File: src/rtl/serial_frame_tx.sv
// Parallel-in, serial-out frame transmitter: start bit, DATA_W payload bits LSB-first, stop bit.
// Optional even-parity bit between payload and stop when SERIAL_FRAME_TX_PARITY_EN is defined.
module serial_frame_tx #(
  parameter int DATA_W       = 8,
  parameter int CLKS_PER_BIT = 4
) (
  input  logic              CLOCK,
  input  logic              RESET,
  input  logic [DATA_W-1:0] DIN,
  input  logic              LOAD,
  output logic              READY,
  output logic              TX,
  output logic              BUSY,
  output logic              DONE
);

  localparam int CW = (CLKS_PER_BIT > 1) ? $clog2(CLKS_PER_BIT) : 1;
  localparam int BW = (DATA_W > 1) ? $clog2(DATA_W) : 1;

  typedef enum logic [2:0] {IDLE, START, DATA, PARITY, STOP} state_t;

  state_t            state, state_n;
  logic [CW-1:0]     cnt, cnt_n;
  logic [BW-1:0]     bit_cnt, bit_n;
  logic [DATA_W-1:0] shadow, shadow_n;
  logic              tx_n, ready_n, done_n;
  logic              last_clk;

  assign last_clk = (cnt == CW'(CLKS_PER_BIT - 1));

  always_comb begin
    state_n  = state;
    cnt_n    = last_clk ? '0 : cnt + CW'(1);
    bit_n    = bit_cnt;
    shadow_n = shadow;
    tx_n     = TX;
    ready_n  = READY;
    done_n   = 1'b0;
    case (state)
      IDLE: begin
        cnt_n   = '0;
        tx_n    = 1'b1;
        ready_n = 1'b1;
        if (LOAD) begin
          shadow_n = DIN;
          state_n  = START;
          tx_n     = 1'b0;
          ready_n  = 1'b0;
        end
      end
      START: begin
        if (last_clk) begin
          state_n = DATA;
          bit_n   = '0;
          tx_n    = shadow[0];
        end
      end
      DATA: begin
        if (last_clk) begin
          if (bit_cnt == BW'(DATA_W - 1)) begin
            bit_n = '0;
`ifdef SERIAL_FRAME_TX_PARITY_EN
            state_n = PARITY;
            tx_n    = ^shadow;
`else
            state_n = STOP;
            tx_n    = 1'b1;
`endif
          end else begin
            bit_n = bit_cnt + BW'(1);
            tx_n  = shadow[bit_n];
          end
        end
      end
      PARITY: begin
        if (last_clk) begin
          state_n = STOP;
          tx_n    = 1'b1;
        end
      end
      STOP: begin
        // Frame ends here; READY and DONE rise together so a LOAD in the DONE cycle is taken.
        if (last_clk) begin
          state_n = IDLE;
          ready_n = 1'b1;
          done_n  = 1'b1;
          tx_n    = 1'b1;
        end
      end
      default: begin
        state_n = IDLE;
        cnt_n   = '0;
        bit_n   = '0;
        tx_n    = 1'b1;
        ready_n = 1'b1;
      end
    endcase
  end

  always_ff @(posedge CLOCK or negedge RESET) begin
    if (!RESET) begin
      state   <= IDLE;
      cnt     <= '0;
      bit_cnt <= '0;
      shadow  <= '0;
      TX      <= 1'b1;
      READY   <= 1'b1;
      BUSY    <= 1'b0;
      DONE    <= 1'b0;
    end else begin
      state   <= state_n;
      cnt     <= cnt_n;
      bit_cnt <= bit_n;
      shadow  <= shadow_n;
      TX      <= tx_n;
      READY   <= ready_n;
      BUSY    <= ~ready_n;
      DONE    <= done_n;
    end
  end

endmodule

File: config.mk
export PLATFORM = ihp-sg13g2
export DESIGN_NAME = serial_frame_tx
export DESIGN_NICKNAME = d
export VERILOG_FILES = /design/src/rtl/serial_frame_tx.sv
export SDC_FILE = /design/constraint.sdc
export NUM_CORES = 1
export LEC_CHECK = 0
export ABC_AREA = 1
export BUFFER_PORTS_ARGS = -buffer_cell sg13g2_buf_2
export CAP_MARGIN = 20
export CORE_MARGIN = 20
export CORE_UTILIZATION = 40
export CTS_BUF_LIST = sg13g2_buf_8
export DETAILED_ROUTE_END_ITERATION = 8
export PLACE_DENSITY = 0.7
export SYNTH_ARGS = -nofsm -noshare
export SYNTH_HDL_FRONTEND = slang
export SYNTH_SLANG_ARGS = --single-unit
File: constraint.sdc
create_clock -name CLOCK -period 1.3 [get_ports CLOCK]
set_clock_uncertainty 0.15 [all_clocks]
set_input_delay 0.13 -clock CLOCK [delete_from_list [all_inputs] [get_ports CLOCK]]
set_output_delay 0.13 -clock CLOCK [all_outputs]
set_load 0.02 [all_outputs]
# --- Yosys cells after proc, flatten, opt, wreduce, memory -nomap -nowiden ---
# Cells that the tools add are included.
word_totals:
  reg_bits: 20
  latchBits: 0
  mem_bits_rw: 0
  mem_bits_ro: 0
  in_bits: 11
  word_cells: 59
  memories: 0
op_classes:
  addsub: 2
  n_mul: 0
  div: 0
  n_lt_le_gt_ge: 1
  n_eq_ne: 13
  shift: 0
  mux: 24
  n_bitwise: 2
  n_reduce_logical: 9
ops:
  columns: ["operator", "count"]
  rows:
  - ["$mux W3", 8]
  - ["$pmux W3 S5", 1]
  - ["$ne A2 B2 Y1 const B", 6]
  - ["$mux W1", 9]
  - ["$pmux W3 S3", 1]
  - ["$eq A3 B2 Y1 const B", 2]
  - ["$eq A3 B3 Y1 const B", 2]
  - ["$reduce_and A3 Y1", 2]
  - ["$reduce_and A6 Y1", 1]
  - ["$reduce_or A3 Y1", 2]
  - ["$lt A3 B4 Y1 const B", 1]
  - ["$mux W2", 2]
  - ["$pmux W1 S4", 1]
  - ["$reduce_or A4 Y1", 1]
  - ["$add A3 B1 Y3 const B", 1]
  - ["$bmux W1 S3", 1]
  - ["$eq A3 B1 Y1 const B", 1]
  - ["$logic_not A3 Y1", 1]
  - ["$pmux W1 S3", 1]
  - ["$add A2 B1 Y2 const B", 1]
  - ["$eq A2 B2 Y1 const B", 1]
  - ["$ne A2 B1 Y1 const B", 1]
  - ["$not A1 Y1", 2]
  - ["$reduce_and A2 Y1", 1]
  - ["$reduce_or A2 Y1", 1]

# --- Longest topological paths before layout ---
# Gate-level depths: netlist of the first run.
logic_depth:
  word_depth: 6
  ltp_mapped: 8

# --- Least setup slack after synthesis of the first run ---
# Ideal clock, no wire load.
synth_path:
  path_type: "register -> register"
  startpoint: "reg state[0]"
  endpoint: "reg shadow[0]"
  setup_time_ns: 0.122
  arrival_time_ns: 0.753
  required_ns: 1.028
  slack_ns: 0.275
  stages_incl_launch_ff: 5
  path_buffers: 0
  synth_period_minus_slack_ns: 1.025
  path_cell_list: "dfrbpq_1 nor2_2 nand2_2 nor2_2 mux2_1"
synth_between:
  elab_chain_len: 2
synth_rtl:
  columns: ["element", "line", "text"]
  rows:
  - ["from (decl)", "22", "state_t state, state_n;"]
  - ["from (signal assigned)", "111", "state <= state_n;"]
  - ["$logic_not A3 Y1", "39", "case (state)"]
  - ["$reduce_and A2 Y1 (no source line)", null, null]
  - ["to (signal assigned)", "114", "shadow <= shadow_n;"]
  - ["to (decl)", "25", "logic [DATA_W-1:0] shadow, shadow_n;"]
# No other way between the ends.
# A chain may end at the register's enable or synchronous reset.

# --- Worst setup path after layout of the first run ---
layout_path:
  startpoint: "reg state[0]"
  endpoint: "reg state[1]"
layout_between:
  elab_chain_len: 3
layout_rtl:
  columns: ["element", "line"]
  rows:
  - ["$eq A3 B2 Y1 (tied with other cells)", "39"]
  - ["$ne A2 B2 Y1 (no source line)", null]
  - ["$reduce_and A6 Y1 (no source line)", null]
# Parallel ways exist; a longest one is shown, timed or not.

==> impl_results.md, run 1 <==
* Syn_area_per_cell at around 17 sq um
* Die Y at 105 microns
* Worst path most repeated cell: nand2_1
* Lkg Pwr at approximately 0.13 uW
* Total track usage at 0.0359
* FILL cells at 230
* GR Layer Usage Metal3 at 0.0571
* Vias at about 720
* Total congestion overflow at 0
* Busiest grt layer: Metal2
* H-tree Lvls at 2
* Core ar. at 3950 sq um
* Site Rows at 16
* Max-slew violation count at 0
* DP Worst Slack at about 0.19 ns
* Setup WS post-layout at approximately 0.19 ns
* Crit. End Element: register
* Tap cell count at 0
* Die area at 11100 sq um
* Fmax at approximately 0.9 GHz
* # nets final at 138
* PortBufs at 14
* Metal4 usage at 0
* RSZ-0062 raised after global routing: false
* Final core utilization at 0.502
* ANT nets after route at 0
* Number of global-route vias before repair at roughly 740
* Top-level port count at 15
* Cell with the most instances after synthesis: nand2_1
* Post-CTS Resized at 0
* Final hold violations at 0
* Number of remaining DRC errors at 0
* Outcome: complete, no violations
* Largest net degree at the start of global routing at 9
* Slowest-stage cell, CP: dfrbpq_1
* Setup TNS at 0 ns
* Max-fanout violation count at 0
* Metal2 Use GR at 0.0910
* Max VDD drop at 9.19 mV
* Initial cell density of the core at 0.434
* R2R Path Start: state[0]$_DFFE_PN0P_
* Setup CP Type: register to register
* DRT Pass-1 Iters at 4
* Number of synthesis warnings at 1
* Placer Congestion at around 0.48
* Main flop type after synthesis: dfrbpq_1
* Worst-margin pin slew at approximately 0.27 ns
* Hold Startpoint: DIN[0]
* Final Cycle Share at 0.852
* DP Wirelength at around 2.0 mm
* Gate family responsible for the most delay along the worst path: simple AND/OR/NAND/NOR gates
* CP arrival at approximately 0.96 ns
* Top post-synthesis cells by area: dfrbpq_1 57%, nand2_1 9.3%, mux2_1 8.5%, nor2_1 5.5%, nand3_1 4.2%
* Post-Syn Area at 1710 sq um
* CP max stage delay at 0.20 ns
* Clk buf depth at 2
* Mapped Cells at about 100
* Clock root buffer: buf_8
* Max-slew headroom at 0.894
* Fraction of layout cells with a size suffix above 1 at 0.192
* DRT iter0 DRCs at 26
* N_diodes at 0
* Initial antenna violation count at 0
* Hold buffers post-CTS at 0
* Synth top area share at 0.571
* CTS tree: built
* Worst path buffer plus inverter count at 1
* Netlist cell types at 16
* Drt wl/cell at about 20 microns
* Post-synth top area cell: dfrbpq_1
* Post-CTS Setup Inserts at 0
* Die width at between 100 and 150 microns
* CTS Sinks at 20
* #FFs+latches synth at 20
* Dpl cell area at approximately 1900 sq um
* Max_cap viols at 0
* Worst Path Required at between 1 and 1.5 ns
* Sequential share of the synthesized area at 0.571
* CTS buffer count at 5
* Hold Path Class: input port to register
* Pwr per Cell Area at approximately 1200 nW/um^2
* Final setup viols at 0
* Critical Path Fanout Max at 5
* Cell Chain, Critical Path: nor2_2, inv_1, nand2_1, nand3_1, nand2_1, nand2_1, o21ai_1
* First-pass GRT wire length at between 4 and 5 mm
* Period minus WS final at 1.11 ns
* Vias per inst at about 5.7
* Reg clk slew, reported paths at 0.03 ns
* Crit. Startpoint: state[0]$_DFFE_PN0P_
* Drt total wl at around 2.5 mm
* Most frequent cells after synthesis: 22 x nand2_1, 20 x dfrbpq_1, 13 x nor2_1, 12 x inv_1
* Worst Setup Start Kind: register
* Synthesis-to-finish area growth at 15.7%
* Skew-Pair Late Insertion Delay at 0.14 ns
* Post-synth net total at ~110
* Final Cell Area at 1980 sq um
cells in the final DEF, fill, tap and decap left out, drive strengths merged:
cell type	count
nand2	23
buf	22
dfrbpq	20
nor2	15
inv	13
nand3	8
mux2	8
a21oi	6
o21ai	5
a221oi	1
nor3	1
nor2b	1
a21o	1
nand3b	1
report_power, final:
| part | total, uW | switching, uW | internal, uW |
|---|---|---|---|
| Combinational | 661 | 366 | 295 |
| Clock | 430 | 147 | 283 |
| Sequential | 1360 | 119 | 1240 |
| Total | 2450 | 632 | 1820 |
per-stage QoR:
stage / total power, uW / hold WS [ns] / std cells
2_1_floorplan: 1850 / 0.0770 / 103
4_1_cts: 2480 / 0.0236 / 125
6_report: 2450 / 0.0292 / 125
5_1_grt: 2610 / 0.0257 / 125
3_3_place_gp: 2020 / 0.105 / 120
3_5_place_dp: 2040 / 0.106 / 120
worst paths after layout:
check / to / slack, ns / depth (start not counted)
max: state[1]$_DFFE_PN0P_ / 0.19 / 7
min: shadow[0]$_DFFE_PN0P_ / 0.03 / 2
max reg2reg: state[1]$_DFFE_PN0P_ / 0.19 / 7
min reg2reg: cnt[0]$_DFF_PN0_ / 0.11 / 1
max in group asynchronous: cnt[1]$_DFF_PN0_ / 0.66 / 2
min in group asynchronous: bit_cnt[2]$_DFFE_PN0P_ / 0.05 / 1
worst reg2reg max path, stage by stage, from the launching register on:
cell and delay (ns):
dfrbpq_1 0.20, nor2_2 0.11, inv_1 0.06, nand2_1 0.05, nand3_1 0.13, nand2_1 0.14, nand2_1 0.07, o21ai_1 0.05
flip-flops by register name (all words and copies together) (netlist names):
| name | count |
|---|---|
| BUSY | 1 |
| DONE | 1 |
| READY | 1 |
| TX | 1 |
| bit_cnt | 3 |
| cnt | 2 |
| shadow | 8 |
| state | 3 |
layer usage:
| metal | vias to the layer above | share of wire | wire, microns |
|---|---|---|---|
| Metal5 | - | 0 | 0 |
| Metal1 | 397 | - | - |
| Metal2 | 310 | 0.53 | 1310 |
| Metal4 | 0 | 0.014 | 34 |
| Metal3 | 9 | 0.46 | 1150 |
cell families (layout without fill, tap and decap cells):
group | after synthesis | in the layout | share of synthesized area
buffers and inverters | 13 | 35 | 0.0423
muxes | 8 | 8 | 0.0847
AOI/OAI and AO/OA | 13 | 13 | 0.0741
DFF | 20 | 20 | 0.571
and+or+nand+nor | 49 | 49 | 0.228
cell type report:
type / count / area, sq um / share of cell area
inverter: 13 / 72.6 / 0.0366
sequential: 20 / 980 / 0.494
timing repair buffer: 17 / 151 / 0.0759
multi-input combinational: 70 / 662 / 0.334
clock buffer: 5 / 118 / 0.0595
Power figures use the tool's default switching activity.
==> run 2, diff against run 1 <==
clock period = 1.16 ns   (was 1.3 ns; I/O delays follow)
==> impl_results.md, run 2 (synthesis results as in run 1) <==
* Outcome: complete, no violations
* CP max stage delay at 0.25 ns
* Final core utilization at 0.518
* Worst Path Required at approximately 1.0 ns
* CP arrival at approximately 0.96 ns
* Tap cell count at 0
* Hold Path Class: input port to register
* Die Y at roughly 110 microns
* Total track usage at 0.0370
* # nets final at ~140
* Final Cycle Share at 0.946
* First-pass GRT wire length at approximately 4.3 mm
* CTS buffer count at 5
* Slowest-stage cell, CP: o21ai_1
* FILL cells at around 230
* Critical Path Fanout Max at 6
* Clk buf depth at 2
* DP Wirelength at around 2.0 mm
* H-tree Lvls at 2
* Fmax at roughly 0.9 GHz
* DRT Pass-1 Iters at 4
* Logic pwr share at 0.296
* Die width at about 110 microns
* Max-slew violation count at 0
* Sequential power share at 0.534
* Skew-Pair Late Insertion Delay at 0.14 ns
* Initial antenna violation count at 0
* Number of flip-flops in the largest register at 8
* Gate family responsible for the most delay along the worst path: compound AO/OA/AOI/OAI gates
* Die area at between 10000 and 15000 sq um
* Reg clk slew, reported paths at roughly 0.030 ns
* Lkg Pwr at approximately 0.13 uW
* Worst Setup Start Kind: register
* Final setup viols at 0
* Sw Share at 0.266
* Core ar. at between 3000 and 4000 sq um
* CTS Sinks at 20
* Site Rows at 16
* Most flop-heavy register: shadow
* Final total power at 2850 uW
* CTS tree: built
* Max VDD drop at ~12 mV
* Vias per inst at 5.70
* Synthesis-to-finish area growth at 19.4%
* Most frequent cells in the layout: 21 x nand2_1, 19 x dfrbpq_1, 14 x buf_2
* Period minus WS final at between 1 and 1.5 ns
* Worst-margin pin slew at slightly below 0.3 ns
* Max_cap viols at 0
* Vias at between 700 and 800
* Inst Count DP at about 120
* Fraction of layout cells with a size suffix above 1 at 0.215
* Setup TNS at 0 ns
* Net switching power figure at around 760 uW
* Clock Power Share at 0.171
* Number of global-route vias before repair at 770
* Commonest non-fill, non-tap cell in the layout: nand2_1
* Pwr per Cell Area at ~1400 nW/um^2
* Final hold violations at 0
* Final Cell Area at approximately 2000 sq um
* PortBufs at 14
* Largest net degree at the start of global routing at 9
* Max-slew headroom at 0.884
* Initial cell density of the core at 0.434
* Int Pwr at 2090 uW
* Top-level port count at 15
* Dpl cell area at between 1500 and 2000 sq um
* Max-fanout violation count at 0
* Largest regs: shadow: 8 flops, bit_cnt: 3 flops, state: 3 flops
* Setup CP Type: register to register
* Crit. End Element: register
* DRT iter0 DRCs at 22
* Total congestion overflow at 0
* Cell Chain, Critical Path: inv_1, nor2_1, inv_1, o21ai_1, a21oi_1, a21oi_1
* N_diodes at 0
* Placer Congestion at about 0.47
* Drt wl/cell at approximately 20 microns
* Fin cells at 130
* ANT nets after route at 0
* Clock root buffer: buf_8
* Worst path buffer plus inverter count at 2
* Drt total wl at 2.65 mm
* Number of remaining DRC errors at 0
==> run 2: cell count changes in the layout (fill, tap and decap cells not counted) <==
cell      before  now
buf_8          5    6
nor2_1        13   11
dfrbpq_1      20   19
nand2_2        1    2
nor2_2         2    4
buf_1          2    7
nand2_1       22   21
dfrbpq_2       0    1
buf_2         15   14
==> run 2: metrics by stage <==
| step | setup slack, ns | hold WS (ns) |
|---|---|---|
| finish | 0.0628 | 0.0129 |
| CTS | 0.0478 | 0.00666 |
| global placement | 0.0967 | 0.105 |
| global route | -0.0428 | 0.00249 |
| floorplan | 0.135 | 0.0630 |
| detailed placement | 0.0665 | 0.114 |
==> run 2: cell type report <==
class | instances | area, sq um | share of cell area
multi-input cells | 70 | 673 | 0.329
clock buffers | 5 | 118 | 0.0576
inverters | 13 | 72.6 | 0.0355
flip-flops and latches | 20 | 982 | 0.480
repair buffers | 22 | 201 | 0.0984
==> run 2: worst paths after layout <==
check / start / endpoint / slack, ns / cells after the start
max in group asynchronous: RESET / DONE$_DFF_PN0_ / 0.53 / 2
worst max-delay path: state[1]$_DFFE_PN0P_ / bit_cnt[2]$_DFFE_PN0P_ / 0.06 / 6
worst min register to register: cnt[0]$_DFF_PN0_ / cnt[0]$_DFF_PN0_ / 0.12 / 1
worst min-delay path: DIN[0] / shadow[0]$_DFFE_PN0P_ / 0.01 / 2
worst max register to register: state[1]$_DFFE_PN0P_ / bit_cnt[2]$_DFFE_PN0P_ / 0.06 / 6
min in group asynchronous: RESET / bit_cnt[0]$_DFFE_PN0P_ / 0.04 / 1
==> run 2: power by group through the flow <==
stage | registers, uW | clock network [uW] | logic [uW]
after floorplan | 1500 | 0 | 567
after global placement | 1520 | 0 | 753
after detailed placement | 1530 | 0 | 771
after CTS | 1520 | 495 | 775
after global routing | 1550 | 525 | 944
final | 1520 | 485 | 842
==> run 2: what timing repair did <==
item / CTS / global route
endpoints found under the hold margin: 0 / 0
hold buffers: 0 / 0
setup buffers: 0 / 4
gates resized for setup: 0 / 5
setup endpoints to repair: 0 / 11
==> run 2: layer usage <==
metal | up-vias | part of all wire | wire length, microns | track usage
Metal5 | - | 0 | 0 | 0
Metal4 | 0 | 0.020 | 52 | 0
Metal3 | 14 | 0.43 | 1140 | 0.0571
Metal2 | 324 | 0.55 | 1460 | 0.0959
Metal1 | 403 | - | - | -
==> run 3, diff against run 2 <==
PLACE_DENSITY = 0.69   (was 0.7)
==> impl_results.md, run 3 (synthesis results as in run 1) <==
* Tap cell count at 0
* Number of remaining DRC errors at 0
* Drt wl/cell at 20.7 microns
* Pwr per Cell Area at between 1000 and 1500 nW/um^2
* First-pass GRT wire length at between 4 and 5 mm
* Fraction of layout cells with a size suffix above 1 at 0.200
* Worst-margin pin slew at around 0.21 ns
* Drt total wl at ~2.7 mm
* Final Cycle Share at 0.919
* H-tree Lvls at 2
* Hold Path Depth at 2
* Top-level port count at 15
* Outcome: complete, no violations
* Skew-Pair Late Insertion Delay at approximately 0.14 ns
* ANT nets after route at 0
* Reg-to-reg slack, setup at about 0.094 ns
* Max-slew headroom at 0.915
* Total congestion overflow at 0
* Total track usage at 0.0383
* Worst Path Required at about 1.0 ns
* Commonest non-fill, non-tap cell in the layout: nand2_1
* Lkg Pwr at approximately 0.13 uW
* Die Y at 105 microns
* Clock root buffer: buf_8
* Fin cells at 130
* Final setup viols at 0
* Multi-input logic area at 670 sq um
* Core ar. at around 3900 sq um
* Critical Path Fanout Max at 5
* Fmax at between 0.9 and 1 GHz
* N_diodes at 0
* Storage cell area at between 900 and 1000 sq um
* PortBufs at 14
* DP Wirelength at 2.10 mm
* Vias per inst at a little under 6
* Initial antenna violation count at 0
* Period minus WS final at 1.07 ns
* DRT iter0 DRCs at 29
* Final core utilization at 0.517
* Synthesis-to-finish area growth at 19.0%
* Final hold violations at 0
* CTS Sinks at 20
* Die area at between 10000 and 15000 sq um
* Number of flip-flops in the largest register at 8
* Crit. Startpoint: state[0]$_DFFE_PN0P_
* Initial cell density of the core at 0.434
* FILL cells at 235
* Hold Startpoint: DIN[2]
* Reg clk slew, reported paths at roughly 0.03 ns
* Max VDD drop at roughly 7.5 mV
* Clk buf depth at 2
* Crit. End Element: register
* # nets final at between 100 and 150
* Final total power at 2830 uW
* Die width at around 110 microns
* CTS tree: built
* Setup CP Type: register to register
* Hold Path Class: input port to register
* Worst Setup Start Kind: register
* Max-fanout violation count at 0
* Most frequent cells in the layout: 21 x nand2_1, 20 x dfrbpq_1, 14 x buf_2
* Largest regs: shadow: 8 flops, bit_cnt: 3 flops, state: 3 flops
* Inst Count DP at between 100 and 150
* Largest net degree at the start of global routing at 9
* CP arrival at 0.92 ns
* CTS buffer count at 5
* Vias at 753
* Max-slew violation count at 0
* R2R Path Start: state[0]$_DFFE_PN0P_
* Max_cap viols at 0
* Reg2Reg Depth at 7
* Placer Congestion at between 0.4 and 0.5
* Site Rows at 16
* Number of global-route vias before repair at 740
* DRT Pass-1 Iters at 4
* Most flop-heavy register: shadow
* Hold buffers post-CTS at 0
[run 3: changes by cell type in the layout (fill, tap and decap cells not counted)]
cell,delta
nor2_2,-1
nor2_1,+1
dfrbpq_2,-1
dfrbpq_1,+1
[run 3: path summary, 6_finish.rpt]
check / endpoint
min reg2reg: cnt[0]$_DFF_PN0_
max reg2reg: state[2]$_DFFE_PN0P_
min: shadow[2]$_DFFE_PN0P_
max in group asynchronous: cnt[1]$_DFF_PN0_
min in group asynchronous: bit_cnt[0]$_DFFE_PN0P_
max: state[2]$_DFFE_PN0P_
[run 3: final cells by class]
type / instances / area share
Clock buffer: 5 / 0.0578
Inverter: 13 / 0.0356
Multi-Input combinational cell: 70 / 0.328
Sequential cell: 20 / 0.480
Timing Repair Buffer: 22 / 0.0987
[run 3: repair_timing]
item | in CTS | in global routing
endpoints found under the setup margin | 0 | 13
setup buffers | 0 | 4
gates resized for setup | 0 | 2
[run 3: layer usage]
layer   global-route usage  routed length, microns
Metal2               0.102                    1440
Metal3              0.0574                    1230
Metal4                   0                      28
Metal5                   0                       0
[run 3: through the flow]
stage / worst slack (ns) / hold WS, ns / area (sq um) / setup TNS (ns)
floorplan: 0.135 / 0.0630 / 1710 / 0
global placement: 0.0782 / 0.104 / 1890 / 0
detailed placement: 0.0541 / 0.111 / 1890 / 0
CTS: 0.0385 / 0.0105 / 2000 / 0
global route: -0.00882 / 0.00680 / 2040 / -0.0136
finish: 0.0944 / 0.0141 / 2040 / 0
[run 3: worst max-delay path, stage by stage, from the launching register on]
cell	delay, ns
dfrbpq_1	0.21
nor2_2	0.11
inv_1	0.06
nand2_1	0.05
nand3_1	0.15
nand2_2	0.10
nand2_1	0.06
o21ai_1	0.04
[run 3: power breakdown]
| part | switching (uW) | internal [uW] |
|---|---|---|
| registers | 124 | 1390 |
| logic | 457 | 377 |
| clock network | 172 | 317 |
